==> src/rtl/pe_row_ctrl.sv <==
// -----------------------------------------------------------------------------
// pe_row_ctrl
//
// Per-PE control unit for one row-stationary 1-D convolution pass. It loads an
// S-tap filter row into the PE's filter scratchpad, then slides an S-wide
// window over the ifmap row to produce E output partial sums. Each output
// starts from an incoming psum (ipsum) and leaves as an outgoing psum (opsum).
// The ifmap scratchpad is a circular buffer of depth S. After the first S
// beats, each new output needs only one fresh ifmap beat.
//
// Ports
//   clk, rst                 clock, synchronous active-high reset
//   cfg_valid/cfg_ready      pass configuration handshake (ready only in IDLE)
//   cfg_fltr_len             S, filter row length (1..MAX_S)
//   cfg_ofmap_len            E, output row length (1..MAX_E)
//   cfg_err                  one-cycle pulse after a rejected configuration
//   fltr_valid/fltr_ready    filter beat stream
//   fltr_wr_en/fltr_wr_addr  filter scratchpad write port
//   ifmap_valid/ifmap_ready  ifmap beat stream
//   ifmap_wr_en/_wr_addr     ifmap scratchpad write port
//   ifmap_rd_addr            ifmap scratchpad read address for the current MAC
//   fltr_rd_addr             filter scratchpad read address for the current MAC
//   ipsum_valid/ipsum_ready  incoming psum stream
//   opsum_valid/opsum_ready  outgoing psum stream
//   mac_en                   PE accumulator register enable
//   mult_seln                1 = product into adder, 0 = zero
//   acc_seln                 0 = add to ipsum, 1 = add to accumulator
//   busy                     controller is not idle
//   done                     one-cycle pulse when the last opsum is accepted
// -----------------------------------------------------------------------------
module pe_row_ctrl #(
    parameter int DATA_WIDTH = 16,
    parameter int MAX_S      = 8,
    parameter int MAX_E      = 32
) (
    input  logic                      clk,
    input  logic                      rst,
    input  logic                      cfg_valid,
    output logic                      cfg_ready,
    input  logic [$clog2(MAX_S):0]    cfg_fltr_len,
    input  logic [$clog2(MAX_E):0]    cfg_ofmap_len,
    output logic                      cfg_err,
    input  logic                      fltr_valid,
    output logic                      fltr_ready,
    output logic                      fltr_wr_en,
    output logic [$clog2(MAX_S)-1:0]  fltr_wr_addr,
    input  logic                      ifmap_valid,
    output logic                      ifmap_ready,
    output logic                      ifmap_wr_en,
    output logic [$clog2(MAX_S)-1:0]  ifmap_wr_addr,
    output logic [$clog2(MAX_S)-1:0]  ifmap_rd_addr,
    output logic [$clog2(MAX_S)-1:0]  fltr_rd_addr,
    input  logic                      ipsum_valid,
    output logic                      ipsum_ready,
    output logic                      opsum_valid,
    input  logic                      opsum_ready,
    output logic                      mac_en,
    output logic                      mult_seln,
    output logic                      acc_seln,
    output logic                      busy,
    output logic                      done
);

    localparam int SL_W   = $clog2(MAX_S) + 1;   // filter length field
    localparam int EL_W   = $clog2(MAX_E) + 1;   // output length field
    localparam int ADDR_W = $clog2(MAX_S);       // scratchpad address
    localparam int E_W    = $clog2(MAX_E);       // output index 0..E-1

    localparam logic [1:0] ST_IDLE    = 2'd0;
    localparam logic [1:0] ST_LOAD    = 2'd1;
    localparam logic [1:0] ST_COMPUTE = 2'd2;
    localparam logic [1:0] ST_DRAIN   = 2'd3;

    // Catch nonsensical parameterisations at elaboration time.
    if (DATA_WIDTH < 1 || MAX_S < 2 || MAX_E < 1) begin : g_param_check
        $error("pe_row_ctrl: invalid parameter set");
    end

    logic [1:0]        r_state;
    logic [SL_W-1:0]   r_s;             // latched S
    logic [EL_W-1:0]   r_e_len;         // latched E
    logic [ADDR_W-1:0] r_k;             // tap index (also filter beat index in LOAD)
    logic [E_W-1:0]    r_e;             // output index
    logic [ADDR_W-1:0] r_base;          // e mod S, start of the window in the ring
    logic              r_opsum_valid;
    logic              r_cfg_err;

    logic              w_idle;
    logic              w_load;
    logic              w_compute;
    logic              w_drain;
    logic              w_cfg_bad;
    logic [SL_W-1:0]   w_s_m1;
    logic [EL_W-1:0]   w_e_m1;
    logic              w_k_last;
    logic              w_e_last;
    logic              w_need_ifmap;
    logic              w_fire;
    logic [SL_W-1:0]   w_sum;
    logic [SL_W-1:0]   w_ring;
    logic [ADDR_W-1:0] w_addr;
    logic [SL_W-1:0]   w_base_inc;
    logic [ADDR_W-1:0] w_base_next;

    assign w_idle    = (r_state == ST_IDLE);
    assign w_load    = (r_state == ST_LOAD);
    assign w_compute = (r_state == ST_COMPUTE);
    assign w_drain   = (r_state == ST_DRAIN);

    assign w_cfg_bad = (cfg_fltr_len == '0) || (cfg_fltr_len > SL_W'(MAX_S)) ||
                       (cfg_ofmap_len == '0) || (cfg_ofmap_len > EL_W'(MAX_E));

    // S-1 and E-1 always fit the narrower counter widths once the config is legal.
    assign w_s_m1   = r_s - SL_W'(1);
    assign w_e_m1   = r_e_len - EL_W'(1);
    assign w_k_last = (r_k == w_s_m1[ADDR_W-1:0]);
    assign w_e_last = (EL_W'(r_e) == w_e_m1);

    // The first output fills the whole window; later outputs only need the
    // newest sample, which is consumed on the last tap.
    assign w_need_ifmap = (r_e == '0) || w_k_last;

    // A k == 0 step overwrites the accumulator, so it must wait until the
    // previous output has actually left (registered opsum_valid, not the
    // handshake), giving one bubble when the opsum drains immediately.
    assign w_fire = w_compute &&
                    (!w_need_ifmap || ifmap_valid) &&
                    ((r_k != '0) || (ipsum_valid && !r_opsum_valid));

    // (e + k) mod S with e tracked as e mod S; both operands are < S.
    assign w_sum  = {1'b0, r_base} + {1'b0, r_k};
    assign w_ring = (w_sum >= r_s) ? (w_sum - r_s) : w_sum;
    assign w_addr = w_ring[ADDR_W-1:0];

    assign w_base_inc  = {1'b0, r_base} + SL_W'(1);
    assign w_base_next = (w_base_inc == r_s) ? '0 : w_base_inc[ADDR_W-1:0];

    // NOTE: sequential state uses non-blocking assignments so every register
    // samples the pre-edge values, independent of statement order.
    always_ff @(posedge clk) begin
        if (rst) begin
            r_state       <= ST_IDLE;
            r_s           <= '0;
            r_e_len       <= '0;
            r_k           <= '0;
            r_e           <= '0;
            r_base        <= '0;
            r_opsum_valid <= 1'b0;
            r_cfg_err     <= 1'b0;
        end else begin
            r_cfg_err <= 1'b0;

            case (r_state)
                ST_IDLE: begin
                    if (cfg_valid) begin
                        if (w_cfg_bad) begin
                            r_cfg_err <= 1'b1;
                        end else begin
                            r_s     <= cfg_fltr_len;
                            r_e_len <= cfg_ofmap_len;
                            r_k     <= '0;
                            r_e     <= '0;
                            r_base  <= '0;
                            r_state <= ST_LOAD;
                        end
                    end
                end
                ST_LOAD: begin
                    if (fltr_valid) begin
                        if (w_k_last) begin
                            r_k     <= '0;
                            r_state <= ST_COMPUTE;
                        end else begin
                            r_k <= r_k + ADDR_W'(1);
                        end
                    end
                end
                ST_COMPUTE: begin
                    if (w_fire) begin
                        if (w_k_last) begin
                            r_k <= '0;
                            if (w_e_last) begin
                                r_state <= ST_DRAIN;
                            end else begin
                                r_e    <= r_e + E_W'(1);
                                r_base <= w_base_next;
                            end
                        end else begin
                            r_k <= r_k + ADDR_W'(1);
                        end
                    end
                end
                ST_DRAIN: begin
                    if (r_opsum_valid && opsum_ready) begin
                        r_state <= ST_IDLE;
                    end
                end
                default: r_state <= ST_IDLE;
            endcase

            // The PE accumulator holds the finished sum one cycle after the
            // last tap fires. A set never coincides with a pending opsum
            // because the k == 0 gate has already waited for it to drain.
            if (w_fire && w_k_last) begin
                r_opsum_valid <= 1'b1;
            end else if (opsum_ready) begin
                r_opsum_valid <= 1'b0;
            end
        end
    end

    // NOTE: every output gets a default first so no path through this block
    // can leave a signal unassigned and infer a latch.
    always_comb begin
        cfg_ready     = w_idle;
        busy          = !w_idle;
        cfg_err       = r_cfg_err;
        fltr_ready    = w_load;
        fltr_wr_en    = w_load && fltr_valid;
        fltr_wr_addr  = w_load ? r_k : '0;
        mac_en        = w_fire;
        mult_seln     = w_fire;
        acc_seln      = w_compute && (r_k != '0);
        ipsum_ready   = w_fire && (r_k == '0);
        ifmap_ready   = w_fire && w_need_ifmap;
        // The PE forwards the beat being written straight into the multiplier.
        ifmap_wr_en   = w_fire && w_need_ifmap;
        ifmap_wr_addr = w_compute ? w_addr : '0;
        ifmap_rd_addr = w_compute ? w_addr : '0;
        fltr_rd_addr  = w_compute ? r_k : '0;
        opsum_valid   = r_opsum_valid;
        done          = w_drain && r_opsum_valid && opsum_ready;
    end

endmodule

==> config.mk <==
export PLATFORM = ihp-sg13g2
export DESIGN_NAME = pe_row_ctrl
export DESIGN_NICKNAME = d
export VERILOG_FILES = /design/src/rtl/pe_row_ctrl.sv
export SDC_FILE = /design/constraint.sdc
export NUM_CORES = 1
export LEC_CHECK = 0
export ABC_CLOCK_PERIOD_IN_PS = 2200
export BUFFER_PORTS_ARGS = -buffer_cell sg13g2_buf_2
export CORE_ASPECT_RATIO = 1.4
export CORE_MARGIN = 20
export CORE_UTILIZATION = 55
export DETAILED_ROUTE_END_ITERATION = 6
export PLACE_DENSITY = 0.79
export SLEW_MARGIN = 20
export SYNTH_ARGS = -nofsm -noshare
export SYNTH_HDL_FRONTEND = slang
export SYNTH_SLANG_ARGS = --single-unit
==> constraint.sdc <==
create_clock -name clk -period 2.2 [get_ports clk]
set_input_delay 0.44 -clock clk [delete_from_list [all_inputs] [get_ports clk]]
set_output_delay 0.44 -clock clk [all_outputs]
set_load 0.05 [all_outputs]
==> Yosys cells after proc, flatten, opt, wreduce, memory -nomap -nowiden <==
Index checks and enable logic that the tools add are counted.
{ "word_totals": {"wordCells": 103, "output_inout_bits": 25, "regBits": 25, "input_bits": 17} }
{ "op_classes": {"n_reduce_logical": 34, "n_mux": 33, "n_bitwise": 3, "eq_ne": 15, "addsub": 7, "order_cmp": 3} }
{ "op_table": {"columns": ["op", "n"], "rows": [
  ["3-bit 2-to-1 mux", 13],
  ["5-bit 2-to-1 mux", 5],
  ["2-bit 2-to-1 mux", 8],
  ["1-bit logical AND", 11],
  ["2-bit by 1-bit inequality test with 1-bit output (second input constant)", 5],
  ["5-bit one-hot mux with 2 select lines", 1],
  ["3-bit one-hot mux with 3 select lines", 1],
  ["2-bit inequality test (second input constant)", 4],
  ["2-bit one-hot mux with 4 select lines", 1],
  ["8-bit AND reduction", 1],
  ["5-bit by 6-bit equality test with 1-bit output", 1],
  ["6-bit greater-than comparator (second input constant)", 1],
  ["6-bit logical NOT", 1],
  ["1-bit logical OR", 6],
  ["3-bit one-hot mux with 2 select lines", 1],
  ["6-bit AND reduction", 1],
  ["3-bit nonzero test", 2],
  ["6-bit by 1-bit subtractor with 6-bit output (second input constant)", 1],
  ["5-bit by 1-bit adder with 5-bit output (second input constant)", 1],
  ["5-bit logical NOT", 1],
  ["5-bit AND reduction", 1],
  ["3-bit by 1-bit adder with 4-bit output (second input constant)", 1],
  ["3-bit by 3-bit adder with 4-bit output", 1],
  ["2-bit equality test (second input constant)", 2],
  ["other kinds (17)", 24]
]} }

==> Longest topological paths before layout <==
Gate-level depths: netlist of the first run.
{ "depth": {"word_depth": 9, "mapped_depth": 9, "mapped_depth_nobuf": 8} }

==> Worst setup path after synthesis of the first run <==
Ideal clock, no wire load.
{ "synth_timing": {"path_type": "register to output", "startpoint": "register r_k[1]", "endpoint": "output ifmap_wr_en", "setup_slack_ps": -160, "required_time_ps": 1760, "path_stages_with_launch": 8, "arrival_ps": 1920, "path_cell_list": "dfrbpq_1 buf_16 xnor2_1 a221oi_1 nor2_2 o21ai_1 and2_1 buf_1"} }
{ "synth_between": {"elab_chain_cells": 7, "elab_cells_between_ends": 9, "cone_classes": "1 x eq/ne; 8 x reduce/logical"} }
{ "synth_lines": {"columns": ["item", "line_no", "text"], "rows": [
  ["start, declared", "82", "logic [ADDR_W-1:0] r_k;"],
  ["start signal, assigned", "174", "r_k <= r_k + ADDR_W'(1);"],
  ["start signal, assigned", "189", "r_k <= r_k + ADDR_W'(1);"],
  ["3-bit equality test", "116", "assign w_k_last = (r_k == w_s_m1[ADDR_W-1:0]);"],
  ["1-bit logical OR", "121", "assign w_need_ifmap = (r_e == '0) || w_k_last;"],
  ["1-bit logical NOT", "127", "(!w_need_ifmap || ifmap_valid) &&"],
  ["1-bit logical OR", "127", null],
  ["1-bit logical AND", "126", "assign w_fire = w_compute &&"],
  ["1-bit logical AND *", "127", null],
  ["net mac_en", "57", "output logic mac_en,"],
  ["1-bit logical AND *", null, null],
  ["end, declared", "49", "output logic ifmap_wr_en,"]
]} }
The timed path passes the listed nets; every way through them passes the cells marked *.

==> Final worst setup path of the first run <==
{ "layout_timing": {"startpoint": "register r_k[1]", "endpoint": "output ifmap_rd_addr[2]"} }
{ "layout_between": {"elab_chain_cells": 4, "elab_cells_between_ends": 5, "cone_classes": "2 x add/sub; 1 x order compare; 2 x mux"} }
{ "layout_lines": {"columns": ["item", "line_no", "text"], "rows": [
  ["3-bit by 3-bit adder with 4-bit output *", "131", "assign w_sum = {1'b0, r_base} + {1'b0, r_k};"],
  ["4-bit >= comparator or 3-bit subtractor (tied branches)", "132", "assign w_ring = (w_sum >= r_s) ? (w_sum - r_s) : w_sum;"],
  ["3-bit 2-to-1 mux *", "132", null],
  ["3-bit 2-to-1 mux *", "229", "ifmap_rd_addr = w_compute ? w_addr : '0;"],
  ["end, declared", "51", "output logic [$clog2(MAX_S)-1:0] ifmap_rd_addr,"]
]} }
Mark *: on every way between the ends. The rest lies on a longest branch, timed or not.

==> flow_summary.json, run 1 <==
{
  "endpoint": "ifmap_rd_addr[2]",
  "drt-initial-drc-count": 172,
  "setup_ws_ns": 0.0717,
  "antenna_found_initial": 0,
  "p_per_area_nw_per_um2": 235,
  "power.switching_mw": 0.241,
  "reg2reg_from": "r_k[0]",
  "dpl_worst_slack_ns": 0.166,
  "slew_headroom": 0.877,
  "area_growth_pct": 19.0,
  "drv_fanout": 0,
  "wire_per_inst_microns": 21.2,
  "leakage_nw": 146,
  "finalMaxSlewViolations": 0,
  "cts_htree_levels": 2,
  "synth-simple-area-share": 0.337,
  "yosysSeqAreaShare": 0.328,
  "insertion_delay_ns": 0.20,
  "final_cell_mix": "39 x buf_2, 29 x a21oi_1, 26 x buf_1",
  "cts_hold_buffers": 0,
  "fin_crit_ns": 2.13,
  "die_h_microns": 137,
  "viasPerCell": 5.80,
  "synthFlopType": "dfrbpq_1",
  "placed_cell_area_sq_um": 4210,
  "ir_drop_v": 0.00269,
  "cp-start-kind": "register",
  "layout_commonest_cell": "buf_2",
  "seqPwrFrac": 0.622,
  "hpwl_mm": 6.07,
  "timing.hold.ws_ns": 0.339,
  "n_tap_cell": 0,
  "netSwitchingFraction": 0.230,
  "max_freq_mhz": 470,
  "ctsLongestPathBuffers": 2,
  "synth_xor_area_frac": 0.0545,
  "grt_max_degree": 9,
  "synth_cell_types": 32,
  "cp.arrival_ns": 1.69,
  "status": "finished clean",
  "start_util": 0.571,
  "place_inst": 345,
  "wirelength_mm": 7.71,
  "synth_cells": 281,
  "port_buffers": 41,
  "cts-root-buf": "buf_4",
  "place_congestion": 0.516,
  "fin_setup_tns_ns": 0,
  "skew_ns": 0.00671,
  "setup_violations": 0,
  "synthesis.yosys.warnings": 1,
  "power_mw": 1.05,
  "worst_r2r_endpoint": "r_base[2]",
  "hold_viol_final": 0,
  "grt-ovfl-total": 0,
  "critPathMaxFanout": 5,
  "end_kind": "primary output",
  "grt_pass1_wl_mm": 11.9,
  "hold_class": "reg2reg",
  "worst_slew_pin_slew_ns": 0.310,
  "final_area_sq_um": 4440,
  "required_ns": 1.76,
  "io-pin-count": 42,
  "yosys_register_bits": 25,
  "numCtsBuffers": 5,
  "layout.nets": 379,
  "maxCapViolCount": 0,
  "groute.usage.overall": 0.0683,
  "drtAntennaViolNets": 0,
  "avgSynthCellArea_sq_um": 13.3,
  "synth_comb_area_leader": "simple AND/OR/NAND/NOR gates",
  "final_util": 0.680,
  "fillers": 364,
  "drc": 0,
  "rrSetupSlack_ns": 0.32,
  "dr.pass1.iters": 4,
  "synth-compound-area-share": 0.164,
  "power.share.clock": 0.182,
  "die_x_microns": 110,
  "fin_crit_sh": 0.967,
  "reg2regPathDepth": 9,
  "diodes": 0,
  "vias": 2106,
  "cts.sinks": 25,
  "synthesis.area_sq_um": 3730,
  "synth_mux_area_frac": 0.0389,
  "cp-startpoint": "r_k[1]",
  "tritoncts": "built",
  "rows": 25,
  "fin_cells": 363,
  "intPower_mw": 0.805,
  "crit_type": "reg2out",
  "clk_pin_slew_worst_paths_ns": 0.05,
  "dieArea_sq_um": 15100,
  "drive_gt1_frac": 0.157,
  "grt_pass1_vias": 1948,
  "coreArea_sq_um": 6530,
  "pwr-share-comb": 0.196
}
state kept, by name, summed over array words and instances, names as in the netlist:
name,count
cfg_err,1
opsum_valid,1
r_base,3
r_e,5
r_e_len,6
r_k,3
r_s,4
r_state,2
worst min-delay path by stage:
stage	start	to	slack (ns)	cells after the start
floorplan	r_e_len[5]	r_e_len[5]	0.30	2
global placement	r_e_len[5]	r_e_len[5]	0.32	2
detailed placement	r_s[0]	r_s[0]	0.33	2
CTS	r_s[0]	r_s[0]	0.34	2
global route	r_e_len[5]	r_e_len[5]	0.37	2
finish	r_s[3]	r_s[3]	0.34	2
worst max-delay path, stage by stage (launching register included):
cell and delay (ns):
dfrbpq_1 0.21, xor2_1 0.16, buf_8 0.11, nor4_2 0.04
nor4_2 0.19, mux2_1 0.22, nor2b_1 0.08, or4_1 0.23
a21oi_2 0.10, buf_4 0.16
Yosys cell counts (4+ instances only):
cell	n	area (sq um)
nand2_1	25	181
dfrbpq_1	25	1220
nor2b_1	10	90.7
nand4_1	4	43.5
a21oi_1	31	281
or2_1	6	54.4
nor3_1	9	81.6
nand2b_1	16	145
and2_1	17	154
inv_1	13	70.8
o21ai_1	22	200
mux2_1	8	145
nand3_1	6	54.4
a22oi_1	7	75.9
or4_1	4	58.1
nand3b_1	5	63.5
nor2_1	20	145
buf_1	13	94.3
xnor2_1	8	116
xor2_1	6	87.1
logic make-up after synthesis:
group | after synthesis
simple gates | 136
compound gates | 64
buf+inv | 33
flops | 25
xor+xnor | 14
mux | 8
other cells | 1
metal layers:
layer,routed length (microns),GRT usage
Metal2,4710,0.207
Metal3,2570,0.0829
Metal4,432,0
Metal5,0,0
power groups by stage:
stage	Sequential, mW	Clock (mW)	Combinational (mW)
4_1_cts	0.650	0.196	0.202
2_1_floorplan	0.657	0	0.149
3_5_place_dp	0.659	0	0.201
6_report	0.650	0.190	0.205
3_3_place_gp	0.658	0	0.198
5_1_grt	0.651	0.211	0.223
layout make-up:
cell class | instances | area, sq um | area share
sequential | 25 | 1230 | 0.276
timing repair buffer | 70 | 624 | 0.141
clock buffer | 5 | 72.6 | 0.0163
multi-input combinational | 222 | 2250 | 0.507
tie | 25 | 181 | 0.0408
inverter | 13 | 70.8 | 0.0159
clock inverter | 3 | 16.3 | 0.00368
repair_timing:
item | 4_1_cts | 5_1_grt
gates resized for setup | 1 | 8
setup buffers | 2 | 8
pin swaps | 2 | 6
endpoints found under the setup margin | 2 | 9
Power figures use the tool's default switching activity.
==> run 2, diff against run 1 <==
--- a/config.mk
+++ b/config.mk
@@ -7,11 +7,9 @@
 export LEC_CHECK = 0
 export ABC_CLOCK_PERIOD_IN_PS = 2200
 export BUFFER_PORTS_ARGS = -buffer_cell sg13g2_buf_2
-export CORE_ASPECT_RATIO = 1.4
 export CORE_MARGIN = 20
-export CORE_UTILIZATION = 55
+export CORE_UTILIZATION = 40
 export DETAILED_ROUTE_END_ITERATION = 6
-export PLACE_DENSITY = 0.79
 export SLEW_MARGIN = 20
 export SYNTH_ARGS = -nofsm -noshare
 export SYNTH_HDL_FRONTEND = slang
==> run 2 against run 1 <==
Effect of this change: clock power about the same; clock-buffer cell count stayed put; flip-flop and latch count stayed put; power hardly changed; global-route usage down 0.81 points; via count rose by 0.24%; non-clock buffer count grew 3; fmax decreased by 1.5%; sequential share of layout area shrank 0.35 points; critical path depth shrank 1; die area grew 24%; register-to-register slack improved by 0.02 ns; largest power group unchanged.
==> flow_summary.json, run 2 (synthesized netlist as in run 1, its figures left out) <==
{
  "status": "finished clean",
  "intPower_mw": 0.804,
  "top_regs": "r_e_len x6, r_e x5, r_s x4",
  "grt_max_degree": 9,
  "power_mw": 1.05,
  "diodes": 0,
  "fin_crit_sh": 0.982,
  "drt-initial-drc-count": 99,
  "crit_type": "reg2out",
  "power.share.clock": 0.184,
  "area_growth_pct": 20.5,
  "p_per_area_nw_per_um2": 233,
  "pwr-share-comb": 0.195,
  "timing.hold.ws_ns": 0.345,
  "cts.sinks": 25,
  "layout.nets": 382,
  "maxCapViolCount": 0,
  "ir_drop_v": 0.00194,
  "critPathMaxFanout": 5,
  "io-pin-count": 42,
  "numCtsBuffers": 5,
  "rsz0062_at_grt": "yes",
  "skew_ns": 0.00251,
  "insertion_delay_ns": 0.20,
  "port_buffers": 41,
  "top_register": "r_e_len",
  "tritoncts": "built",
  "hold_class": "reg2reg",
  "viasPerCell": 5.77,
  "fin_crit_ns": 2.16,
  "finalMaxSlewViolations": 0,
  "leakage_nw": 282,
  "antenna_found_initial": 0,
  "drc": 0,
  "fin_setup_tns_ns": 0,
  "grt-ovfl-total": 0,
  "die_h_microns": 137,
  "wirelength_mm": 7.85,
  "final_cell_mix": "39 x buf_2, 29 x a21oi_1, 28 x buf_1",
  "end_kind": "primary output",
  "netSwitchingFraction": 0.231,
  "drv_fanout": 0,
  "die_x_microns": 137,
  "hold_viol_final": 0,
  "largest_reg_flops": 6,
  "wire_per_inst_microns": 21.4,
  "place_congestion": 0.504,
  "dr_wl_metal4_microns": 236,
  "ctsLongestPathBuffers": 2,
  "dr.pass1.iters": 4,
  "required_ns": 1.76,
  "cts_hold_buffers": 0,
  "layout_commonest_cell": "buf_2",
  "max_freq_mhz": 463,
  "coreArea_sq_um": 8710,
  "cp-start-kind": "register",
  "rows": 24,
  "seqPwrFrac": 0.621,
  "slew_headroom": 0.868,
  "cp.arrival_ns": 1.72,
  "cts_htree_levels": 2,
  "setup_violations": 0,
  "wl_metal3_mm": 3.76,
  "start_util": 0.429,
  "groute.usage.overall": 0.0602,
  "worst_slew_pin_slew_ns": 0.332,
  "clk_pin_slew_worst_paths_ns": 0.05,
  "grt_pass1_vias": 2140,
  "vias": 2111,
  "drive_gt1_frac": 0.158,
  "hpwl_mm": 6.32,
  "wl_metal2_mm": 3.85,
  "grt_pass1_wl_mm": 12.8,
  "drtAntennaViolNets": 0,
  "dieArea_sq_um": 18700,
  "n_tap_cell": 0,
  "power.switching_mw": 0.242,
  "final_util": 0.516,
  "cts-root-buf": "buf_4"
}
## run 2: final cells by class
class	instances	area (sq um)
fillers	524	4210
repair buffers	73	680
clock buffers	5	72.6
clock inverters	3	16.3
tie cells	25	181
inverters	13	70.8
flip-flops and latches	25	1230
multi-input cells	222	2250
## run 2: metrics by stage
step	std cells	setup slack, ns	cell area, sq um
3_5_place_dp	348	0.177	4230
4_1_cts	362	0.0626	4370
2_1_floorplan	305	-0.113	3910
3_3_place_gp	348	0.217	4230
6_report	366	0.0396	4500
5_1_grt	366	-0.101	4500
## run 2: critical path, stage by stage (launching register included)
cell and delay, ns:
dfrbpq_2 0.21, xor2_1 0.27, nor4_2 0.10, nor4_2 0.19, mux2_1 0.22, nor2b_1 0.08
or4_1 0.21, a21oi_2 0.11, buf_8 0.12
## run 2: final timing paths
check                           cells after the start               end  slack (ns)        from
worst max-delay path                                8  ifmap_wr_addr[2]        0.04      r_k[1]
worst min-delay path                                2        r_e_len[3]        0.34  r_e_len[3]
worst max register to register                      9            r_e[1]        0.34      r_k[0]
worst min register to register                      2        r_e_len[3]        0.34  r_e_len[3]
## run 2: layer usage
layer | GRT usage | up-vias | share of wire
Metal2 | 0.143 | 945 | 0.49
Metal5 | 0 | - | 0.0013
Metal1 | - | 1123 | -
Metal3 | 0.102 | 41 | 0.48
Metal4 | 0 | 2 | 0.030
## run 2: repair_timing
item | in CTS | in global routing
setup buffers | 6 | 4
pin swaps | 3 | 4
setup endpoints to repair | 5 | 6
gates resized for setup | 0 | 16
## run 2: power by group through the flow
stage                     Clock (mW)  Combinational, mW  Sequential (mW)
after global routing           0.219              0.223            0.651
final                          0.193              0.204            0.650
after CTS                      0.202              0.201            0.650
after global placement             0              0.196            0.659
after detailed placement           0              0.200            0.659
after floorplan                    0              0.149            0.657
==> run 3, diff against run 2 <==
--- a/config.mk
+++ b/config.mk
@@ -5,6 +5,7 @@
 export SDC_FILE = /design/constraint.sdc
 export NUM_CORES = 1
 export LEC_CHECK = 0
+export ABC_AREA = 1
 export ABC_CLOCK_PERIOD_IN_PS = 2200
 export BUFFER_PORTS_ARGS = -buffer_cell sg13g2_buf_2
 export CORE_MARGIN = 20
==> run 3 against run 2 <==
Effect of this change: non-clock buffer count fell by 23; clock power fell by 4%; fmax rose by 9.3%; wire length fell by 11%; power rose by 29%; sequential power rose by 11%; utilization fell by 4.2 points; highest routed layer is now Metal4.
==> flow_summary.json, run 3 <==
{
  "status": "finished clean",
  "top_regs": "r_e_len x6, r_e x5, r_s x4",
  "synthesis.area_sq_um": 3880,
  "hold_class": "reg2reg",
  "grt-ovfl-total": 0,
  "avgSynthCellArea_sq_um": 12.0,
  "die_h_microns": 139,
  "top_register": "r_e_len",
  "fin_setup_tns_ns": 0,
  "wirelength_mm": 7.01,
  "viasPerCell": 5.08,
  "largest_reg_flops": 6,
  "min_from": "r_e_len[4]",
  "numCtsBuffers": 5,
  "rrSetupSlack_ns": 0.65,
  "worst_slew_pin_slew_ns": 0.265,
  "crit_type": "reg2out",
  "worstHoldEndpoint": "r_e_len[4]",
  "drtAntennaViolNets": 0,
  "post-cts-setup-buffers": 0,
  "start_util": 0.419,
  "setup_violations": 0,
  "io-pin-count": 42,
  "synth_cell_types": 27,
  "ys_top_cells_by_area": "dfrbpq_1 32%, nand2_1 12%, a21oi_1 7.7%",
  "reg2regPathDepth": 11,
  "cts.sinks": 25,
  "finalMaxSlewViolations": 0,
  "synth_xor_area_frac": 0.0598,
  "tritoncts": "built",
  "final_area_sq_um": 4390,
  "cp.arrival_ns": 1.54,
  "grt_max_degree": 9,
  "hold_viol_final": 0,
  "drv_fanout": 0,
  "worst_r2r_endpoint": "r_base[0]",
  "layout_commonest_cell": "nand2_1",
  "wire_per_inst_microns": 17.9,
  "drc": 0,
  "placed_cell_area_sq_um": 4290,
  "synth_mux_area_frac": 0,
  "synth_top_area_frac": 0.316,
  "port_buffers": 41,
  "p_per_area_nw_per_um2": 308,
  "wl_metal3_mm": 3.08,
  "clk_pin_slew_worst_paths_ns": 0.05,
  "wl_metal2_mm": 3.85,
  "place_inst": 384,
  "dr.pass1.iters": 4,
  "dpl_worst_slack_ns": 0.369,
  "max_freq_mhz": 506,
  "slew_headroom": 0.894,
  "cts_hold_buffers": 0,
  "grt_pass1_vias": 2003,
  "vias": 1990,
  "yosysSeqAreaShare": 0.316,
  "die_x_microns": 139,
  "cp-start-kind": "register",
  "fin_crit_sh": 0.899,
  "antenna_found_initial": 0,
  "synth-compound-area-share": 0.117,
  "rows": 25,
  "synth_common_cells": "66 x nand2_1, 36 x inv_1, 35 x nor2_1",
  "hold_depth": 2,
  "ctsLongestPathBuffers": 2,
  "synth_top_cell_by_area": "dfrbpq_1",
  "synthFlopType": "dfrbpq_1",
  "diodes": 0,
  "critPathMaxFanout": 7,
  "ir_drop_v": 0.00195,
  "cts_htree_levels": 2,
  "hpwl_mm": 5.80,
  "groute.usage.overall": 0.0511,
  "cts-root-buf": "buf_4",
  "synthesis.yosys.warnings": 1,
  "synth_comb_area_leader": "simple AND/OR/NAND/NOR gates",
  "synth_cells": 324,
  "drive_gt1_frac": 0.219,
  "timing.hold.ws_ns": 0.311,
  "cts-resized-gates": 0,
  "rsz0062_at_grt": "no",
  "dr_wl_metal4_microns": 81,
  "synth-simple-area-share": 0.384,
  "skew_ns": 0.00433,
  "fin_cells": 392,
  "layout.nets": 408,
  "synth_most_common_cell": "nand2_1",
  "dieArea_sq_um": 19200,
  "fin_crit_ns": 1.98,
  "drt-initial-drc-count": 71,
  "yosys_register_bits": 25,
  "insertion_delay_ns": 0.19,
  "final_cell_mix": "66 x nand2_1, 41 x buf_2, 39 x inv_1",
  "coreArea_sq_um": 9250,
  "end_kind": "primary output",
  "final_util": 0.474,
  "reg2reg_from": "r_state[1]",
  "grt_pass1_wl_mm": 11.4,
  "power_mw": 1.35,
  "setup_ws_ns": 0.223,
  "place_congestion": 0.501,
  "area_growth_pct": 13.1,
  "n_tap_cell": 0,
  "required_ns": 1.76,
  "leakage_nw": 313,
  "maxCapViolCount": 0
}
## run 3: cell count changes in the layout (fill, tap and decap cells not counted), sizes merged, moves of 5 or more
cell    before  now
nand2       25   79
inv         16   45
nor2        21   48
buf         78   55
and2        17    0
nand3        6   21
mux2         8    0
nand2b      16    8
o21ai       22   14
a22oi        7    0
nor2b       10    5
## run 3: worst max path at each step
stage,slack (ns),depth (start not counted),endpoint,startpoint
4_1_cts,0.14,12,ifmap_rd_addr[0],r_base[0]
3_3_place_gp,0.39,14,ifmap_wr_addr[0],r_k[1]
3_5_place_dp,0.37,12,ifmap_rd_addr[0],r_base[0]
6_report,0.22,13,ifmap_rd_addr[0],r_base[1]
5_1_grt,0.005,12,ifmap_rd_addr[0],r_base[0]
2_1_floorplan,0.16,15,ifmap_wr_addr[0],r_k[1]
## run 3: critical path, cell delays in order, from the launching register on
cell	delay [ns]
dfrbpq_1	0.26
nand2_1	0.14
nand2_1	0.09
xnor2_1	0.08
nor2_1	0.08
a21oi_1	0.07
inv_1	0.05
nand2_1	0.05
nand2_1	0.06
nand2_2	0.07
inv_1	0.06
a21oi_1	0.07
nor2_1	0.09
buf_2	0.17
## run 3: report_power, final
| part | switching [mW] | internal [mW] |
|---|---|---|
| Sequential | 0.0449 | 0.676 |
| Clock | 0.0979 | 0.0881 |
| Combinational | 0.281 | 0.164 |
| Total | 0.423 | 0.928 |
## run 3: cell families (layout without fill, tap and decap cells)
family / after synthesis / in the layout
and+or+nand+nor: 177 / 177
buffers and inverters: 56 / 100
AOI/OAI and AO/OA: 49 / 49
DFF: 25 / 25
xor gates and xnor gates: 16 / 16
other: 1 / 25
## run 3: area by class of cell
type | instances | area, sq um
Timing Repair Buffer | 50 | 437
Inverter | 42 | 265
Clock buffer | 5 | 72.6
Multi-Input combinational cell | 242 | 2190
Clock inverter | 3 | 16.3
Tie cell | 25 | 181
Fill cell | 605 | 4860
Sequential cell | 25 | 1230
## run 3: routing by layer
layer / part of all wire / vias up / track usage
Metal2: 0.55 / 825 / 0.126
Metal4: 0.012 / 0 / 0
Metal5: 0 / - / 0
Metal3: 0.44 / 14 / 0.0835
Metal1: - / 1151 / -
